The PDK used here is ASAP7 with modified .lib files: the timing, capacitance and power values were changed, while the .lef, .gds and wire RC files are unchanged. All results below are for the modified .lib, and differ from what the original PDK gives.

[src/rtl/serial_alu_pkg.sv]
// Shared definitions for the bit-serial arithmetic blocks: FSM encoding and operation modes.
package serial_alu_pkg;

  localparam logic [1:0] IDLE = 2'd0;
  localparam logic [1:0] RUN  = 2'd1;
  localparam logic [1:0] DONE = 2'd2;

  localparam logic MODE_ADD = 1'b0;
  localparam logic MODE_SUB = 1'b1;

endpackage

[src/rtl/serial_fa_cell.sv]
// Single-bit full adder; purely combinational, shared by the serial datapath blocks.
module serial_fa_cell (
  input  logic a,
  input  logic b,
  input  logic cin,
  output logic s,
  output logic cout
);

  assign s    = a ^ b ^ cin;
  assign cout = (a & b) | (a & cin) | (b & cin);

endmodule

[src/rtl/serial_addsub_unit.sv]
// Bit-serial WIDTH-bit adder/subtractor, LSB first; done pulses WIDTH cycles after an accepted start.
// start is ignored while busy; a start seen in DONE begins the next operation back-to-back.
module serial_addsub_unit
  import serial_alu_pkg::*;
#(
  parameter  int WIDTH = 8,
  localparam int CNT_W = $clog2(WIDTH + 1)
) (
  input  logic             clk,
  input  logic             reset,
  input  logic             start,
  input  logic             sub,
  input  logic [WIDTH-1:0] a,
  input  logic [WIDTH-1:0] b,
  output logic             busy,
  output logic             done,
  output logic [WIDTH-1:0] sum,
  output logic             cout,
  output logic             ovf
);

  localparam logic [CNT_W-1:0] LAST = CNT_W'(WIDTH - 1);

  logic [1:0]       state;
  logic [WIDTH-1:0] sa;
  logic [WIDTH-1:0] sb;
  logic [WIDTH-1:0] res;
  logic [CNT_W-1:0] count;
  logic             carry;
  logic             fa_s;
  logic             fa_co;
  logic             c_msb;
  logic [WIDTH-1:0] res_next;

  serial_fa_cell u_fa (
    .a    (sa[0]),
    .b    (sb[0]),
    .cin  (carry),
    .s    (fa_s),
    .cout (fa_co)
  );

  // On the final step the live carry is the carry into the MSB.
  assign c_msb    = carry;
  assign res_next = {fa_s, res[WIDTH-1:1]};

  always_ff @(posedge clk or posedge reset) begin
    if (reset) begin
      state <= IDLE;
      sa    <= '0;
      sb    <= '0;
      res   <= '0;
      count <= '0;
      carry <= 1'b0;
      busy  <= 1'b0;
      done  <= 1'b0;
      sum   <= '0;
      cout  <= 1'b0;
      ovf   <= 1'b0;
    end else begin
      case (state)
        IDLE, DONE: begin
          done <= 1'b0;
          if (start) begin
            sa    <= a;
            // Subtraction is A + ~B + 1, the +1 entering as the initial carry.
            sb    <= (sub == MODE_SUB) ? ~b : b;
            carry <= sub;
            count <= '0;
            busy  <= 1'b1;
            state <= RUN;
          end else begin
            state <= IDLE;
          end
        end
        RUN: begin
          sa    <= sa >> 1;
          sb    <= sb >> 1;
          res   <= res_next;
          carry <= fa_co;
          count <= count + CNT_W'(1);
          if (count == LAST) begin
            sum   <= res_next;
            cout  <= fa_co;
            ovf   <= c_msb ^ fa_co;
            busy  <= 1'b0;
            done  <= 1'b1;
            state <= DONE;
          end
        end
        default: begin
          busy  <= 1'b0;
          done  <= 1'b0;
          state <= IDLE;
        end
      endcase
    end
  end

endmodule
[config.mk]
export PLATFORM = asap7
export DESIGN_NAME = serial_addsub_unit
export DESIGN_NICKNAME = d
export VERILOG_FILES = /design/src/rtl/serial_alu_pkg.sv /design/src/rtl/serial_fa_cell.sv /design/src/rtl/serial_addsub_unit.sv
export SDC_FILE = /design/constraint.sdc
export NUM_CORES = 1
export LEC_CHECK = 0
export BUFFER_PORTS_ARGS = -buffer_cell BUFx2_ASAP7_75t_R
export CORE_UTILIZATION = 57
export CORNER = WC
export CTS_CLUSTER_SIZE = 8
export DETAILED_ROUTE_END_ITERATION = 8
export GPL_TIMING_DRIVEN = 0
export PLACE_DENSITY = 0.81
export SYNTH_ARGS = -nofsm -noshare
export SYNTH_HDL_FRONTEND = slang
export SYNTH_SLANG_ARGS = --single-unit
export TNS_END_PERCENT = 5
export WC_NLDM_LIB_FILES = /design/modified/asap7sc7p5t_AO_RVT_SS_nldm_211120.lib /design/modified/asap7sc7p5t_INVBUF_RVT_SS_nldm_220122.lib /design/modified/asap7sc7p5t_OA_RVT_SS_nldm_211120.lib /design/modified/asap7sc7p5t_SIMPLE_RVT_SS_nldm_211120.lib /design/modified/asap7sc7p5t_SEQ_RVT_SS_nldm_220123.lib
[constraint.sdc]
# times in ps, capacitances in fF
create_clock -name clk -period 530 [get_ports clk]
set_input_delay 26.5 -clock clk [delete_from_list [all_inputs] [get_ports clk]]
set_output_delay 26.5 -clock clk [all_outputs]
set_load 5 [all_outputs]
[asap7_excerpts/config.mk]
# Some lines of asap7/config.mk
# A value set with ?= is a default, which the design's own settings replace.
export DONT_USE_CELLS          = *x1p*_ASAP7* *xp*_ASAP7*
export DONT_USE_CELLS          += SDF* ICG*
export PLACE_DENSITY ?= 0.60
export MIN_ROUTING_LAYER       ?= M2
export MIN_CLK_ROUTING_LAYER   ?= M4
export MAX_ROUTING_LAYER       ?= M7
[asap7_excerpts/tech.lef]
# Some lines of asap7/lef/asap7_tech_1x_201209.lef
LAYER M2
  TYPE ROUTING ;
  DIRECTION HORIZONTAL ;
  WIDTH 0.018 ;
  PITCH 0.045 0.036 ;
END M2
LAYER M3
  TYPE ROUTING ;
  DIRECTION VERTICAL ;
  PITCH 0.036 ;
  WIDTH 0.018 ;
END M3
LAYER M4
  TYPE ROUTING ;
  DIRECTION HORIZONTAL ;
  PITCH 0.048 ;
  WIDTH 0.024 ;
END M4
LAYER M5
  TYPE ROUTING ;
  DIRECTION VERTICAL ;
  PITCH 0.048 ;
  WIDTH 0.024 ;
END M5
LAYER M6
  TYPE ROUTING ;
  DIRECTION HORIZONTAL ;
  PITCH 0.064 ;
  WIDTH 0.032 ;
END M6
LAYER M7
  TYPE ROUTING ;
  DIRECTION VERTICAL ;
  PITCH 0.064 ;
  WIDTH 0.032 ;
  TYPE ROUTING ;
  DIRECTION VERTICAL ;
END M7
# Some lines of asap7/lef/asap7sc7p5t_28_R_1x_220121a.lef
SITE asap7sc7p5t
  CLASS CORE ;
  SIZE 0.054 BY 0.270 ;
END asap7sc7p5t
[asap7_excerpts/setRC.tcl]
# Some lines of asap7/setRC.tcl
# Resistance in kohm and capacitance in fF, per um of wire. Final timing uses extracted values instead.
set_layer_rc -layer M2 -resistance 4.62311E-02 -capacitance 1.84542E-01
set_layer_rc -layer M3 -resistance 3.63251E-02 -capacitance 1.53955E-01
set_layer_rc -layer M4 -resistance 2.03083E-02 -capacitance 1.89434E-01
set_layer_rc -layer M5 -resistance 1.93005E-02 -capacitance 1.71593E-01
set_layer_rc -layer M6 -resistance 1.18619E-02 -capacitance 1.76146E-01
set_layer_rc -layer M7 -resistance 1.25311E-02 -capacitance 1.47030E-01
set_wire_rc -signal -resistance 3.23151E-02 -capacitance 1.73323E-01
set_wire_rc -clock -resistance 5.13971E-02 -capacitance 1.44549E-01
[asap7_excerpts/modified/cells.lib]
/* Modified .lib (not the original ASAP7 values) */
/* Excerpt of the modified library that the flow read. Cells: for some kinds of gate, the type with
   the most instances after synthesis of run 1. It also covers part of the worst setup path after
   synthesis of run 1. Delay tables are given for some arcs of that path, cut to the rows and
   columns near its slews and loads. Further tables are examples, with their first few index points
   only. All files have the units and conditions of the first. Other cells, attributes and tables
   are omitted. */
/* /design/modified/asap7sc7p5t_AO_RVT_SS_nldm_211120.lib (modified) */
library (asap7sc7p5t_AO_RVT_SS_nldm_211120) {
  delay_model : table_lookup;
  capacitive_load_unit (1,ff);
  leakage_power_unit : "1pW";
  time_unit : "1ps";
  voltage_unit : "1V";
  nom_voltage : 0.63;
  lu_table_template (delay_template_7x7_x1) {
    variable_1 : input_net_transition;
    variable_2 : total_output_net_capacitance;
  }
  power_lut_template (power_template_7x7_x1) {
    variable_1 : input_transition_time;
    variable_2 : total_output_net_capacitance;
  }
  cell (AO221x1_ASAP7_75t_R) {
    area : 0.1458;
    leakage_power () {
      value : 869.484;
    }
    pin (Y) {
      direction : output;
      function : "(A1 * A2) + (B1 * B2) + (C)";
      timing () {
        related_pin : "A1";
        timing_sense : positive_unate;
        timing_type : combinational;
        cell_rise (delay_template_7x7_x1) {
          index_1 ("5, 10");
          index_2 ("0.72, 1.44");
          values ( \
            "43.1497, 49.9172", \
            "44.8371, 51.6196" \
          );
        }
      }
      internal_power () {
        related_pin : "C";
        when : "(!A1 * !A2 * !B1 * !B2)";
        rise_power (power_template_7x7_x1) {
          index_1 ("5, 10, 20");
          index_2 ("0.72, 1.44, 2.88");
          values ( \
            "0.106925, 0.110614, 0.11392", \
            "0.105227, 0.109008, 0.112439", \
            "0.101301, 0.104476, 0.107819" \
          );
        }
      }
    }
    pin (A1) {
      direction : input;
      capacitance : 0.642618;
    }
    pin (A2) {
      direction : input;
      capacitance : 0.594862;
    }
    pin (B1) {
      direction : input;
      capacitance : 0.710974;
    }
    pin (B2) {
      direction : input;
      capacitance : 0.66306;
    }
    pin (C) {
      direction : input;
      capacitance : 0.658406;
    }
  }
}
/* /design/modified/asap7sc7p5t_INVBUF_RVT_SS_nldm_220122.lib (modified) */
library (asap7sc7p5t_INVBUF_RVT_SS_nldm_211120) {
  lu_table_template (delay_template_7x7_x1) {
    variable_1 : input_net_transition;
    variable_2 : total_output_net_capacitance;
  }
  power_lut_template (power_template_7x7_x1) {
    variable_1 : input_transition_time;
    variable_2 : total_output_net_capacitance;
  }
  cell (BUFx2_ASAP7_75t_R) {
    area : 0.0729;
    leakage_power () {
      value : 1150.4;
    }
    pin (Y) {
      direction : output;
      function : "A";
    }
    pin (A) {
      direction : input;
      capacitance : 0.6078;
    }
  }
  cell (BUFx6f_ASAP7_75t_R) {
    area : 0.1458;
    pin (Y) {
      direction : output;
      function : "A";
      timing () {
        related_pin : "A";
        timing_sense : positive_unate;
        timing_type : combinational;
        cell_fall (delay_template_7x7_x1) {
          index_1 ("20, 40");
          index_2 ("11.52, 23.04");
          values ( \
            "33.6759, 42.5716", \
            "39.7939, 48.6578" \
          );
        }
      }
    }
    pin (A) {
      direction : input;
      capacitance : 1.34309;
    }
  }
  cell (INVx11_ASAP7_75t_R) {
    area : 0.18954;
    pin (Y) {
      direction : output;
      function : "!A";
      timing () {
        related_pin : "A";
        timing_sense : negative_unate;
        timing_type : combinational;
        cell_rise (delay_template_7x7_x1) {
          index_1 ("10, 20, 40");
          index_2 ("5.76, 11.52, 23.04");
          values ( \
            "10.5498, 14.196, 21.3174", \
            "13.7101, 17.8835, 25.0024", \
            "17.9143, 23.6679, 32.5047" \
          );
        }
      }
    }
    pin (A) {
      direction : input;
      capacitance : 7.09617;
    }
  }
  cell (INVx1_ASAP7_75t_R) {
    area : 0.04374;
    leakage_power () {
      value : 311.15;
    }
    pin (Y) {
      direction : output;
      function : "!A";
      internal_power () {
        related_pin : "A";
        rise_power (power_template_7x7_x1) {
          index_1 ("5, 10, 20");
          index_2 ("0.72, 1.44");
          values ( \
            "0.0997135, 0.101253", \
            "0.0968631, 0.0990572", \
            "0.093597, 0.0951139" \
          );
        }
      }
    }
    pin (A) {
      direction : input;
      capacitance : 0.700307;
    }
  }
}
/* /design/modified/asap7sc7p5t_OA_RVT_SS_nldm_211120.lib (modified) */
library (asap7sc7p5t_OA_RVT_SS_nldm_211120) {
  lu_table_template (delay_template_7x7_x1) {
    variable_1 : input_net_transition;
    variable_2 : total_output_net_capacitance;
  }
  cell (OA21x2_ASAP7_75t_R) {
    area : 0.10206;
    leakage_power () {
      value : 1697.06;
    }
    pin (Y) {
      direction : output;
      function : "(A1 * B) + (A2 * B)";
      timing () {
        related_pin : "A2";
        timing_sense : positive_unate;
        timing_type : combinational;
        cell_rise (delay_template_7x7_x1) {
          index_1 ("10, 20");
          index_2 ("1.44, 2.88");
          values ( \
            "28.3354, 33.6178", \
            "31.3262, 36.5549" \
          );
        }
      }
    }
    pin (A1) {
      direction : input;
      capacitance : 0.513005;
    }
    pin (A2) {
      direction : input;
      capacitance : 0.542924;
    }
    pin (B) {
      direction : input;
      capacitance : 0.531608;
    }
  }
}
/* /design/modified/asap7sc7p5t_SIMPLE_RVT_SS_nldm_211120.lib (modified) */
library (asap7sc7p5t_SIMPLE_RVT_SS_nldm_211120) {
  lu_table_template (delay_template_7x7_x1) {
    variable_1 : input_net_transition;
    variable_2 : total_output_net_capacitance;
  }
  cell (AND3x1_ASAP7_75t_R) {
    area : 0.08748;
    leakage_power () {
      value : 934.836;
    }
    pin (Y) {
      direction : output;
      function : "(A * B * C)";
      timing () {
        related_pin : "A";
        timing_sense : positive_unate;
        timing_type : combinational;
        cell_rise (delay_template_7x7_x1) {
          index_1 ("5, 10");
          index_2 ("0.72, 1.44, 2.88");
          values ( \
            "42.7192, 50.4904, 63.9723", \
            "44.3317, 52.0571, 65.5776" \
          );
        }
      }
    }
    pin (A) {
      direction : input;
      capacitance : 0.702295;
    }
    pin (B) {
      direction : input;
      capacitance : 0.65425;
    }
    pin (C) {
      direction : input;
      capacitance : 0.653239;
    }
  }
  cell (FAx1_ASAP7_75t_R) {
    area : 0.20412;
    leakage_power () {
      value : 1896.89;
    }
    pin (CON) {
      direction : output;
      function : "(!A * !B) + (!A * !CI) + (!B * !CI)";
      timing () {
        related_pin : "A";
        timing_sense : negative_unate;
        timing_type : combinational;
        cell_rise (delay_template_7x7_x1) {
          index_1 ("5, 10");
          index_2 ("0.72, 1.44");
          values ( \
            "33.3777, 44.0556", \
            "35.3274, 46.0379" \
          );
        }
      }
    }
    pin (SN) {
      direction : output;
      function : "(A * B * !CI) + (A * !B * CI) + (!A * B * CI) + (!A * !B * !CI)";
    }
    pin (A) {
      direction : input;
      capacitance : 1.95045;
    }
    pin (B) {
      direction : input;
      capacitance : 2.13413;
    }
    pin (CI) {
      direction : input;
      capacitance : 1.61948;
    }
  }
  cell (NAND2x1_ASAP7_75t_R) {
    area : 0.08748;
    leakage_power () {
      value : 428.358;
    }
    pin (Y) {
      direction : output;
      function : "(!A) + (!B)";
      timing () {
        related_pin : "A";
        timing_sense : negative_unate;
        timing_type : combinational;
        cell_rise (delay_template_7x7_x1) {
          index_1 ("5, 10, 20");
          index_2 ("0.72, 1.44, 2.88");
          values ( \
            "15.2472, 20.0818, 29.5474", \
            "16.9219, 21.7981, 31.303", \
            "20.5254, 25.372, 34.8772" \
          );
        }
      }
    }
    pin (A) {
      direction : input;
      capacitance : 0.998891;
    }
    pin (B) {
      direction : input;
      capacitance : 0.9984;
    }
  }
  cell (NOR2x1_ASAP7_75t_R) {
    area : 0.08748;
    leakage_power () {
      value : 581.588;
    }
    pin (Y) {
      direction : output;
      function : "(!A * !B)";
      timing () {
        related_pin : "A";
        timing_sense : negative_unate;
        timing_type : combinational;
        cell_rise (delay_template_7x7_x1) {
          index_1 ("5, 10");
          index_2 ("0.72, 1.44");
          values ( \
            "18.8253, 25.103", \
            "21.0287, 27.3529" \
          );
        }
      }
    }
    pin (A) {
      direction : input;
      capacitance : 1.16585;
    }
    pin (B) {
      direction : input;
      capacitance : 1.18501;
    }
  }
  cell (OR4x1_ASAP7_75t_R) {
    area : 0.10206;
    pin (Y) {
      direction : output;
      function : "(A) + (B) + (C) + (D)";
      timing () {
        related_pin : "D";
        timing_sense : positive_unate;
        timing_type : combinational;
        cell_fall (delay_template_7x7_x1) {
          index_1 ("20, 40, 80");
          index_2 ("0.72, 1.44");
          values ( \
            "80.0047, 88.4707", \
            "84.275, 92.7509", \
            "91.621, 100.205" \
          );
        }
      }
    }
    pin (A) {
      direction : input;
      capacitance : 0.698025;
    }
    pin (B) {
      direction : input;
      capacitance : 0.642449;
    }
    pin (C) {
      direction : input;
      capacitance : 0.637375;
    }
    pin (D) {
      direction : input;
      capacitance : 0.661432;
    }
  }
  cell (OR5x2_ASAP7_75t_R) {
    area : 0.13122;
    leakage_power () {
      value : 617.384;
    }
    pin (Y) {
      direction : output;
      function : "(A) + (B) + (C) + (D) + (E)";
    }
    pin (A) {
      direction : input;
      capacitance : 0.607796;
    }
    pin (B) {
      direction : input;
      capacitance : 0.544412;
    }
    pin (C) {
      direction : input;
      capacitance : 0.54233;
    }
    pin (D) {
      direction : input;
      capacitance : 0.545284;
    }
    pin (E) {
      direction : input;
      capacitance : 0.592856;
    }
  }
  cell (TIEHIx1_ASAP7_75t_R) {
    area : 0.04374;
    leakage_power () {
      value : 0.451408;
    }
    pin (H) {
      direction : output;
      function : "1";
    }
  }
  cell (XNOR2x2_ASAP7_75t_R) {
    area : 0.16038;
    leakage_power () {
      value : 1180.79;
    }
    pin (Y) {
      direction : output;
      function : "(A * B) + (!A * !B)";
      timing () {
        related_pin : "A";
        timing_sense : positive_unate;
        timing_type : combinational;
        when : "B";
        cell_rise (delay_template_7x7_x1) {
          index_1 ("5, 10");
          index_2 ("1.44, 2.88");
          values ( \
            "41.8937, 49.6252", \
            "43.6323, 51.3665" \
          );
        }
      }
    }
    pin (A) {
      direction : input;
      capacitance : 1.19089;
    }
    pin (B) {
      direction : input;
      capacitance : 1.1336;
    }
  }
}
/* /design/modified/asap7sc7p5t_SEQ_RVT_SS_nldm_220123.lib (modified) */
library (asap7sc7p5t_SEQ_RVT_SS_nldm_220123) {
  lu_table_template (delay_template_7x7) {
    variable_1 : input_net_transition;
    variable_2 : total_output_net_capacitance;
  }
  power_lut_template (passive_power_template_7x1) {
    variable_1 : input_transition_time;
  }
  cell (DFFASRHQNx1_ASAP7_75t_R) {
    area : 0.37908;
    leakage_power () {
      value : 2482.72;
    }
    pin (QN) {
      direction : output;
      function : "IQN";
      timing () {
        related_pin : "CLK";
        timing_sense : non_unate;
        timing_type : rising_edge;
        cell_fall (delay_template_7x7) {
          index_1 ("5, 10, 20");
          index_2 ("2.88, 5.76");
          values ( \
            "122.595, 146.844", \
            "124.785, 149.017", \
            "129.131, 153.374" \
          );
        }
      }
    }
    pin (CLK) {
      direction : input;
      capacitance : 0.568516;
      internal_power () {
        when : "(!D * !RESETN * !SETN * !QN)";
        rise_power (passive_power_template_7x1) {
          index_1 ("5, 10");
          values ( \
            "0.278071, 0.276012" \
          );
        }
      }
    }
    pin (D) {
      direction : input;
      capacitance : 0.691432;
    }
    pin (RESETN) {
      direction : input;
      capacitance : 0.922273;
    }
    pin (SETN) {
      direction : input;
      capacitance : 1.3446;
    }
    ff (IQN,IQNN) {
      clear : "!SETN";
      clocked_on : "CLK";
      next_state : "!D";
      preset : "!RESETN";
    }
  }
}
The following results are with the modified .lib, not the original.
Cells and area after synthesis of run 1, for the excerpt's cell types
- instances and area (cell ; count ; area of all instances (sq um)):
    DFFASRHQNx1 ; 41 ; 15.542
    INVx1 ; 35 ; 1.531
    AND3x1 ; 17 ; 1.487
    AO221x1 ; 15 ; 2.187
    NOR2x1 ; 8 ; 0.700
    XNOR2x2 ; 7 ; 1.123
    BUFx2 ; 7 ; 0.510
    OA21x2 ; 3 ; 0.306
    OR5x2 ; 2 ; 0.262
    NAND2x1 ; 2 ; 0.175
    FAx1 ; 1 ; 0.204
    INVx11 ; 1 ; 0.190
    BUFx6f ; 1 ; 0.146
    OR4x1 ; 1 ; 0.102
    TIEHIx1 ; 1 ; 0.044
    types not in the excerpt (17) ; 47 ; 5.613
    total ; 189 ; 30.122

Slew, load and delay along the worst setup path after synthesis of run 1
No wires, ideal clock.
- path type: flip-flop to flip-flop
- launch clock arrival: 0.0 ps
- arcs (cell ; arc ; edge in and out ; input slew (ps) ; output load (fF) ; cell delay (ps) ; arrival at the output (ps)):
    DFFASRHQNx1 ; CLK->QN ; rise->fall ; 0.0 ; 4.79 ; 136.5 ; 136.5
    OR3x2 ; A->Y ; fall->fall ; 91.9 ; 2.44 ; 103.8 ; 240.3
    OR4x1 ; D->Y ; fall->fall ; 40.2 ; 1.34 ; 91.6 ; 331.9
    BUFx6f ; A->Y ; fall->fall ; 39.4 ; 17.48 ; 44.2 ; 376.1
    INVx11 ; A->Y ; fall->rise ; 32.5 ; 2.55 ; 13.5 ; 389.6
    OA21x2 ; A2->Y ; rise->rise ; 14.3 ; 0.69 ; 26.9 ; 416.5
- arrival: 416.5 ps
- required time: 489.2 ps
- path slack: 72.8 ps

The following results are with the modified .lib, not the original.
==> results of run 1 <==
-- flip-flops by register name (all words and copies together) (netlist names) --
signal  flops
busy        1
c_msb       1
count       4
cout        1
ovf         1
res         7
sa          8
sb          8
state       2
sum         8
-- cell usage in the layout (no fill, tap or decap), drive strengths merged, types with 3 or more instances in the layout --
| cell | Yosys | final |
|---|---|---|
| OA21 | 3 | 3 |
| AO221 | 15 | 15 |
| AND3 | 17 | 17 |
| DFFASRHQN | 41 | 41 |
| XNOR2 | 7 | 7 |
| INV | 37 | 37 |
| BUF | 13 | 62 |
| NOR2 | 8 | 8 |
| AOI21 | 15 | 15 |
| TIEHI | 1 | 41 |
| AO32 | 3 | 3 |
| NAND2 | 3 | 3 |
| AND5 | 8 | 8 |
-- metrics by stage --
step	setup WS, ps	instance area, µm²
2_1_floorplan	72.76	31.87
3_3_place_gp	58.88	35.58
3_5_place_dp	57.17	36.03
4_1_cts	47.35	36.97
5_1_grt	40.50	37.27
6_report	47.67	37.27
-- repair_timing --
item                      CTS  global route
setup buffers               0             0
hold endpoints to repair   11             4
hold buffers                5             4
-- metal layers --
metal | up-vias | global-route usage | share of wire
M1 | 782 | - | -
M2 | 1114 | 0.1778 | 0.36
M3 | 131 | 0.1416 | 0.49
M4 | 24 | 0.02597 | 0.091
M5 | 0 | 0.03649 | 0.055
M6 | 0 | 0 | 0
M7 | - | 0 | 0
-- cells by family after synthesis --
group,count (synthesis),share of synthesized area
adder cells (fa/ha/maj),1,0.006776
XOR/XNOR,9,0.04792
AO/OA/AOI/OAI,42,0.1859
buffers and inverters,50,0.09535
flip-flops,41,0.5160
other,1,0.001452
AND/OR/NAND/NOR,45,0.1467
-- area by class of cell --
| type | instances | area [µm²] |
|---|---|---|
| Multi-Input combinational cell | 97 | 11.66 |
| Fill cell | 273 | 13.53 |
| Sequential cell | 41 | 15.54 |
| Buffer | 13 | 1.094 |
| Tap cell | 52 | 1.516 |
| Inverter | 37 | 1.793 |
| Clock buffer | 8 | 0.5832 |
| Tie cell | 41 | 1.793 |
| Timing Repair Buffer | 41 | 3.281 |
-- worst max-delay path by stage --
stage	end	slack (ps)	cells past startpoint
final	ovf$_DFFE_PP0P_	48	5
after global routing	count[3]$_DFFE_PP0P_	41	5
after CTS	ovf$_DFFE_PP0P_	47	5
after detailed placement	count[3]$_DFFE_PP0P_	57	5
after global placement	count[3]$_DFFE_PP0P_	59	5
after floorplan	cout$_DFFE_PP0P_	73	5
-- power by group through the flow --
stage	combinational [mW]	clock, mW	sequential [mW]
2_1_floorplan	0.175	0	0.184
3_3_place_gp	0.202	0	0.187
3_5_place_dp	0.206	0	0.187
4_1_cts	0.207	0.0412	0.184
5_1_grt	0.216	0.0437	0.186
6_report	0.207	0.0410	0.184
-- tightest hold or removal path, cell delays in order --
cell,delay (ps)
BUFx2_ASAP7_75t_R,21
AND3x1_ASAP7_75t_R,30
AO221x1_ASAP7_75t_R,39
==> results.md, run 1 <==
- Counting distinct cell types in the post-synthesis netlist gives 32.
- The number of violations reported at the end of detailed-routing iteration 0 is 57.
- The number of cells in the design after placement is 313.
- The number of antenna diodes in the final layout is 0.
- Gates resized during post-CTS repair numbered 0.
- At the pin with the least slew margin, the transition time is 162.3 ps.
- Setup repair after global routing left no endpoint under its margin.
- The CTS tree is built.
- Final hold analysis gives a worst-case slack of 4.540 ps.
- VDD sags by at most 2.683 mV.
- The library cell with the highest instance count after synthesis is DFFASRHQNx1_ASAP7_75t_R.
- Compared with the post-synthesis result, the final layout area differs by 23.72%.
- The longest clock path from root to sink contains 2 buffers.
- Detailed routing placed a total of 46 µm of wire on M4.
- In the finished design, the share of the clock period the worst path needs comes to 0.9101.
- The required time of the critical path is 575 ps.
- Measured along the y axis, the die boundary spans 9.269 µm.
- The sum of routed wire segments on M2 is 181 µm.
- By area the synthesized netlist is led by DFFASRHQNx1_ASAP7_75t_R 52%, AO221x1_ASAP7_75t_R 7.3%, AOI21x1_ASAP7_75t_R 5.8%.
- CTS built an H-tree with a depth of 2.
- The net count of the finished layout is 298.
- The via density per instance is 6.215.
- The clock tree root driver cell is BUFx2_ASAP7_75t_R.
- The post-synthesis average cell area is 0.1594 µm².
- The post-synthesis cell count is 189.
- Detailed placement finished with a half-perimeter wire length of 382.7 µm.
- The worst max-slew margin expressed relative to the limit is 0.4930.
- The clock latency on the worst-skew pair is 75 ps.
- The start point of the critical path is count[1]$_DFFE_PP0P_.
- The run finished with clean final reports.
- The number of placement rows is 26.
- In the global route stage, overall resource usage came out at 0.07710.
- The synthesized netlist occupies a cell area of 30.12 µm².
- The hold violation count in the final report is 0.
- The kind of critical path is reg -> reg.
- The detailed-routed wire length on M3 is 249 µm.
- The routed wire length is 505 µm.
- The number of cells traversed by the worst hold path is 3.
- Data on the critical path arrives at its endpoint at 528 ps.
- Of the total power, the share spent switching nets is 0.3875.
- The setup total negative slack is 0 ps.
- The power per standard cell area is 11610 mW/mm².
- Pin placement for this block handled 32 I/O pins.
- For this design the static power due to leakage is 178.5 nW.
- Once detail routing completed, the nets flagged for antenna violations numbered 0.
- Buffers placed on the I/O ports in this run total 30.
- The sequential cell area fraction in the yosys report is 0.5160.
- The count of cells in the finished layout, fillers not included, comes to 330.
- The number of warning messages in the yosys log is 1.
- The number of global-route vias before repair is 1862.
- The clock share of power is 0.095.
- The combinational group share of total power is 0.479.
- STA classifies the critical path startpoint as a flip-flop.
- The first detailed-routing pass took 4 iterations.
- The count of cells along the worst register-to-register path is 5.
- The total overflow left after global routing is 0.
- In the synthesized netlist the dominant register cell turns out to be DFFASRHQNx1_ASAP7_75t_R.
- The worst-path maximum fanout is 9.
- Derived from the worst setup path, the maximum achievable clock frequency is 2.073 GHz.
- The share of synthesized area in the top cell type comes to 0.5160.
- For this block, the via count after detailed routing is 2051.
- The startpoint of the most critical register-to-register path is count[1]$_DFFE_PP0P_.
- On the final layout, the worst clock skew is 8.106 ps.
- After synthesis the netlist holds a flip-flop and latch count of 41.
- Entering global routing, the biggest net connects 18 pins.
- Across all register-to-register paths, the minimum setup slack is 48 ps.
- The tightest min-delay check is of the in -> reg type.
- The number of max-slew violations in the final report is 0.
- The share of total power dissipated in sequential elements is 0.426.
- For this run, the share of the core covered by cells in the final layout is 0.7336.
- The total DRC errors in the routed layout is 0.
- Walking the worst path, the cells encountered are OR3x2 -> OR4x1 -> BUFx6f -> INVx11 -> OA21x2.
- The die is 9.269 µm wide.
- For this design, the sink count on the clock tree is 41.
- The end point of the most critical hold path is sa[3]$_DFFE_PP0P_.
- For this configuration, the core starts out at a cell density of 0.5930.
- The routability congestion estimate from global placement is 0.5412.
- The standard cell core area is 50.80 µm².
- The internal power contribution is 0.2647 mW.
- The analysis attributes to net switching a power of 0.1676 mW.
- In this run the most critical hold path is launched from a[3].
- The share of layout cells above drive strength 1 is 0.3165.
- Ranked by instance count, the synthesized netlist is headed by 41 x DFFASRHQNx1_ASAP7_75t_R, 35 x INVx1_ASAP7_75t_R, 17 x AND3x1_ASAP7_75t_R, 15 x AO221x1_ASAP7_75t_R, 15 x AOI21x1_ASAP7_75t_R.
- The capture point of the worst reg-to-reg path is ovf$_DFFE_PP0P_.
- The share of flip-flops with an asynchronous set or reset after synthesis is 1.000.
- The synthesized design spends more area on one cell type than any other, namely DFFASRHQNx1_ASAP7_75t_R.
- The peak per-stage delay on the critical path is 165 ps.
- Total power for the finished layout comes to 0.4325 mW.
- The worst path in the final design needs a cycle of 482.3 ps, including I/O delays and setup.
- The number of maximum-capacitance constraint violations is 0.
- The type of element capturing the critical path is a flip-flop.
- The highest-delay cell along the critical path is DFFASRHQNx1_ASAP7_75t_R.
- The global-route wire length before repair is 846 µm.
- The buffers plus inverters on the worst setup path is 2.
- Dividing the detail-routed wire length by the instance count gives 1.530 µm.
- The category of cells accounting for the largest share of critical-path delay is simple AND/OR/NAND/NOR gates.
- In this run, CTS created clock tree buffers numbering 5.
- The clock-pin transition on the worst setup and hold timing paths is 56 ps.
- The total setup violations reported at the end of the flow is 0.
- The die area is 85.91 µm².
Power figures use the tool's default switching activity.
==> run 2, diff against run 1 <==
- CELL_PAD_IN_SITES_DETAIL_PLACEMENT: not set -> 0
- CELL_PAD_IN_SITES_GLOBAL_PLACEMENT: not set -> 2
- CORE_UTILIZATION: 57 -> 40
- PLACE_DENSITY: 0.81 -> 0.82
The following results are with the modified .lib, not the original.
==> results.md, run 2 (synthesis gave the netlist of run 1 again) <==
- The I/O pin total is 32.
- The worst reg-to-reg setup slack is 45 ps.
- STA classifies the critical path startpoint as a flip-flop.
- The detailed-route wire length per cell is 1.532 µm.
- At the pin with the least slew margin, the transition time is 163.8 ps.
- The cell sitting at the root of the clock tree is a BUFx2_ASAP7_75t_R.
- The floorplan step defined a die boundary enclosing 114.0 µm².
- In the finished design, the share of the clock period the worst path needs comes to 0.9144.
- The first-pass iteration count of the detailed router is 4.
- The largest vdd supply drop is 2.323 mV.
- The number of levels the H-tree was split into is 2.
- The hold violation count in the final report is 0.
- Setup repair after global routing left no endpoint under its margin.
- The post-route antenna net violation count is 0.
- The routed design has 521 µm of wire.
- The standard cell core area is 72.32 µm².
- TritonCTS built the clock tree.
- The slowest stage of the critical path belongs to the cell DFFASRHQNx1_ASAP7_75t_R.
- Dividing total power by cell area gives a power density of 11480 mW/mm².
- In the final layout, the registers with the most flip-flops are sa x8, sb x8, sum x8.
- The share of layout cells above drive strength 1 is 0.3165.
- The clock latency on the worst-skew pair is 75 ps.
- Leaving out fill and tap cells, the most frequent cell in the layout is BUFx2_ASAP7_75t_R.
- The setup total negative slack is 0 ps.
- The number of max-slew violations in the final report was 0.
- The number of antenna diodes is 0.
- On the critical path the largest part of the delay comes from simple AND/OR/NAND/NOR gates.
- The worst pin sits at a relative slew slack of 0.4882.
- The routability congestion estimate from global placement is 0.5113.
- The number of global-route vias before repair was 1871.
- The first global-routing pass estimated 857 µm of wire.
- Detailed routing inserted a total of 2020 vias.
- The finished cells cover 37.57 µm².
- The buffers plus inverters on the worst setup path is 2.
- The initial utilization of the core area, before any placement, comes to 0.4165.
- The kind of critical path is reg -> reg.
- The floorplan has 31 rows.
- The startpoint of the most critical register-to-register path is count[0]$_DFFE_PP0P_.
- Along the worst hold path, the cell count comes to 3.
- In the global route stage, overall resource usage came out at 0.05989.
- The worst hold path class is in -> reg.
- In the routed design, unresolved DRC markers number 0.
- The required time of the critical path is 575 ps.
- Timing would allow up to 2.063 GHz.
- In the layout the commonest cells are 54 x BUFx2_ASAP7_75t_R, 41 x DFFASRHQNx1_ASAP7_75t_R, 41 x TIEHIx1_ASAP7_75t_R.
- The tool flagged a number of max-cap violations equal to 0.
- The capture point of the worst reg-to-reg path is count[3]$_DFFE_PP0P_.
- The time the worst path needs with I/O delays and setup is 484.6 ps.
- The number of cells in the design after placement is 322.
- After detailed placement, the total cell area comes to 36.22 µm².
- The horizontal die dimension is 10.68 µm.
- In this design, the stage delay of the slowest critical-path cell is 163 ps.
- The final core utilization is 0.5196.
- Across the routed clock network, the largest skew measured is 8.178 ps.
- Summing internal, switching and leakage power gives 0.4313 mW.
- The final HPWL from detailed placement is 384.8 µm.
- The worst hold path terminates at sa[0]$_DFFE_PP0P_.
- The total clock sinks is 41.
- Global routing finished with a remaining overflow of 0.
- Entering global routing, the biggest net connects 24 pins.
- The number of buffers on the longest clock path is 2.
- Measured in cells, the most critical reg-to-reg path has a length of 5.
- From bottom edge to top edge, the die measures 10.68 µm.
- The clock-pin transition on the worst setup and hold timing paths is 56 ps.
- In this run the static leakage power is 178.6 nW.
- The area added between synthesis and finish is 24.74%.
- Traced cell by cell, the critical path runs through OR3x2 -> OR4x1 -> BUFx6f -> INVx11 -> AO21x2.
- The type of element capturing the critical path is a flip-flop.
- The first routing iteration left 53 violations.
- The total clock buffers created by CTS is 5.
- After layout, the worst setup slack is 45.36 ps.
- The arrival time reported for the critical path endpoint is 530 ps.
- The via density per instance is 5.941.
- In this run the worst path has a maximum fanout of 9.
- The flow ran to the end, and the final reports show no timing, DRC or antenna violations.
- After the flow finishes, the layout carries non-filler instances totaling 340.
- The worst setup timing slack at the placement stage is 55.82 ps.
- The startpoint identified for the worst hold timing path is a[0].
- At the end of the flow, the number of nets in the layout was 299.
- The total setup violations reported at the end of the flow is 0.
- The worst hold margin is 11.44 ps.
- Port buffering added 30 buffers.
run 2: worst max-delay path by stage:
stage                    startpoint                   end  slack (ps)  cells after the start
2_1_floorplan  count[0]$_DFFE_PP0P_      cout$_DFFE_PP0P_          73                      5
3_3_place_gp   count[0]$_DFFE_PP0P_  count[3]$_DFFE_PP0P_          57                      5
3_5_place_dp   count[0]$_DFFE_PP0P_  count[3]$_DFFE_PP0P_          56                      5
4_1_cts        count[0]$_DFFE_PP0P_  count[3]$_DFFE_PP0P_          44                      5
5_1_grt        count[0]$_DFFE_PP0P_  count[3]$_DFFE_PP0P_          37                      5
6_report       count[0]$_DFFE_PP0P_  count[3]$_DFFE_PP0P_          45                      5
run 2: where the power goes:
part           internal [mW]  total (mW)  switching (mW)
Sequential             0.158       0.183          0.0252
Combinational         0.0911       0.207           0.116
Clock                 0.0152      0.0407          0.0255
run 2: final cells by class:
type	instances	area [µm²]
Fill cell	416	34.74
Sequential cell	41	15.54
Multi-Input combinational cell	97	11.66
Timing Repair Buffer	42	3.310
Inverter	37	1.808
Tap cell	62	1.808
Tie cell	41	1.793
Buffer	13	1.094
Clock buffer	7	0.5540
run 2: what timing repair did:
item | CTS | global route
setup buffers | 0 | 0
hold endpoints to repair | 19 | 20
hold buffers | 4 | 7
resized for setup | 0 | 0
run 2: worst reg2reg max path: stages (launching register included):
cell                     delay [ps]
DFFASRHQNx1_ASAP7_75t_R         163
OR3x2_ASAP7_75t_R               110
OR4x1_ASAP7_75t_R                93
BUFx6f_ASAP7_75t_R               44
INVx11_ASAP7_75t_R               16
AO21x2_ASAP7_75t_R               28
run 2: metal layers:
metal	wire, µm	track usage
M7	0	0
M4	38	0.02092
M6	0	0
M5	21	0.02513
M2	222	0.1407
M3	239	0.1092
==> run 3, diff against run 2 <==
==> constraint.sdc (replaced) <==
# times in ps, capacitances in fF
create_clock -name clk -period 530 [get_ports clk]
set_input_delay 79.5 -clock clk [delete_from_list [all_inputs] [get_ports clk]]
set_output_delay 79.5 -clock clk [all_outputs]
set_load 5 [all_outputs]
The following results are with the modified .lib, not the original.
==> results.md, run 3 (synthesis gave the netlist of run 1 again) <==
- In this run, CTS created clock tree buffers numbering 5.
- The internal power contribution is 0.2635 mW.
- The power per standard cell area is 11690 mW/mm².
- Of the total power, registers draw 0.427.
- Setup violations remaining at the end of the flow were counted as 0.
- Post-CTS timing repair inserted 0 buffers for setup.
- The worst setup path is of the reg -> reg kind.
- 0 antenna diodes ended up in the layout.
- The share of layout cells above drive strength 1 is 0.2884.
- The largest vdd supply drop is 2.319 mV.
- The slew at the pin closest to its max-slew limit is 164.4 ps.
- The clock tree synthesis step divided the H-tree into 2 levels.
- The number of placement rows is 31.
- In this run the worst path has a maximum fanout of 9.
- Walking the worst path, the cells encountered are OR3x2 -> OR4x1 -> BUFx6f -> INVx11 -> AO21x2.
- At the worst endpoint, the required time is 575 ps.
- TritonCTS built the clock tree.
- Registers take 15.54 µm².
- Setup repair after global routing left no endpoint under its margin.
- The number of maximum-capacitance constraint violations is 0.
- Between clock sinks in the finished design, the worst skew comes to 7.933 ps.
- The time the worst path needs with I/O delays and setup is 483.6 ps.
- Once the clock tree was built, the resizer swapped 0 gates to a different size.
- In this run the tightest slew margin relative to its limit is 0.4862.
- The highest-delay cell along the critical path is DFFASRHQNx1_ASAP7_75t_R.
- The first-pass iteration count of the detailed router is 4.
- The setup total negative slack is 0 ps.
- The clock-pin transition on the worst setup and hold timing paths is 56 ps.
- OpenSTA, run right after detailed placement, puts the worst setup slack at 55.82 ps.
- The routability congestion estimate from global placement is 0.5113.
- The share of total power dissipated in combinational logic is 0.479.
- The most common library cell in the layout ignoring fill and taps is BUFx2_ASAP7_75t_R.
- The post-route antenna net violation count is 0.
- The routed design uses 232 µm of M3 wire.
- In the layout the commonest cells are 43 x BUFx2_ASAP7_75t_R, 41 x DFFASRHQNx1_ASAP7_75t_R, 41 x TIEHIx1_ASAP7_75t_R.
- The total net switching power is 0.1663 mW.
- Data arrives at the worst endpoint at 528 ps.
- The number of nets in the layout is 288.
- In this run, post-CTS hold repair placed 0 buffers.
- The ratio of final minimum period to clock period is 0.9125.
- In the routed design, unresolved DRC markers number 0.
- The routed wire length is 511 µm.
- The number of max-slew violations in the final report is 0.
- Summed over all nets, the half-perimeter wirelength after detailed placement is 384.8 µm.
- The die area is 114.0 µm².
- Clock tree synthesis selected as its root buffer the cell BUFx2_ASAP7_75t_R.
- The clock share of power is 0.094.
- In this run the deepest clock path goes through 2 buffers.
- The hold violation count in the final report is 0.
- The via count is 1965.
- The largest registers in the layout are sa x8, sb x8, sum x8.
- The placed instances occupy a cell area of 36.22 µm².
- Global routing finished with a remaining overflow of 0.
- The worst setup path is launched from a flip-flop.
- Dividing the detail-routed via count by the number of cells gives 5.973.
- Derived from the worst setup path, the maximum achievable clock frequency is 2.068 GHz.
- The first global-routing pass estimated 850 µm of wire.
- The initial cell density of the core is 0.4165.
- The number of filler instances in the final layout is 419.
- Summed over all cells, the static leakage comes to 172.2 nW.
- The share of total power consumed by net switching is 0.3868.
- The I/O pin total is 32.
- The multi-input combinational cell area is 11.66 µm².
- The horizontal die dimension is 10.68 µm.
- STA classifies the critical path endpoint as a flip-flop.
- During placement, the flow inserted port buffers numbering 30.
- The area growth from synthesis to layout is 22.07%.
- In this design, the stage delay of the slowest critical-path cell is 163 ps.
- The least setup slack across all paths after layout is 46.40 ps.
- After routing the design area is 36.77 µm².
- The total clock sinks is 41.
- The pin count of the biggest net entering global routing is 24.
- The detailed-route wire length per cell is 1.553 µm.
- The number of violations reported at the end of detailed-routing iteration 0 is 46.
- The clock reaches the later pin of the worst-skew pair after 75 ps.
- In the global route stage, overall resource usage came out at 0.05951.
- The floorplan step set the die height to 10.68 µm.
- Signal routing reaches up to M5.
- After detailed routing, the wire length on M2 is 219 µm.
- The number of global-route vias before repair was 1844.
- The total M4 wirelength after detailed routing is 37 µm.
- The run finished with clean final reports.
- The region available for standard cell placement spans 72.32 µm².
- The path class of the tightest hold or removal check is in -> async.
[run 3: changes by cell type in the layout (fill, tap and decap cells not counted), sizes merged]
cell	previous run	this run
BUF	62	51
[run 3: stage by stage]
step | util | instances | hold slack, ps | power (mW)
2_1_floorplan | - | 229 | 100.3 | 0.3593
3_3_place_gp | 0.4960 | 321 | 108.0 | 0.3913
3_5_place_dp | 0.5008 | 322 | 106.8 | 0.3935
4_1_cts | 0.5085 | 329 | 6.717 | 0.4327
5_1_grt | 0.5085 | 329 | 4.222 | 0.4450
6_report | 0.5085 | 329 | 8.293 | 0.4299
[run 3: worst paths after layout]
kind / start / cells past startpoint / slack [ps] / to
worst max-delay path: count[0]$_DFFE_PP0P_ / 5 / 46 / count[3]$_DFFE_PP0P_
worst min-delay path: reset / 2 / 8 / sum[6]$_DFFE_PP0P_
worst max register to register: count[0]$_DFFE_PP0P_ / 5 / 46 / count[3]$_DFFE_PP0P_
worst min register to register: res[1]$_DFFE_PP0P_ / 1 / 105 / res[1]$_DFFE_PP0P_
max in group asynchronous: reset / 3 / 415 / sa[0]$_DFFE_PP0P_
min in group clk: a[7] / 2 / 31 / sa[7]$_DFFE_PP0P_
[run 3: final cells by class]
cell class | count | area share
Multi-Input combinational cell | 97 | 0.3172
Inverter | 37 | 0.04917
Tap cell | 62 | 0.04917
Clock buffer | 7 | 0.01507
Sequential cell | 41 | 0.4227
Timing Repair Buffer | 31 | 0.06820
Buffer | 13 | 0.02974
Tie cell | 41 | 0.04877
[run 3: power by group through the flow]
stage          clock network, mW  registers [mW]  logic, mW
6_report                  0.0406           0.183      0.206
3_5_place_dp                   0           0.187      0.207
5_1_grt                   0.0440           0.186      0.215
4_1_cts                   0.0420           0.184      0.207
3_3_place_gp                   0           0.187      0.204
2_1_floorplan                  0           0.184      0.175
[run 3: critical path: cells and delay by family (launching register included)]
family	cells	cell delay [ps]
buf+inv	2	59
flops	1	163
compound gates	1	28
simple gates	2	202
[run 3: per-layer routing]
metal  vias to the layer above  GRT usage
M1                         761          -
M2                        1103     0.1413
M3                          83     0.1067
M4                          18    0.02128
M5                           0    0.02513
M6                           0          0
M7                           -          0
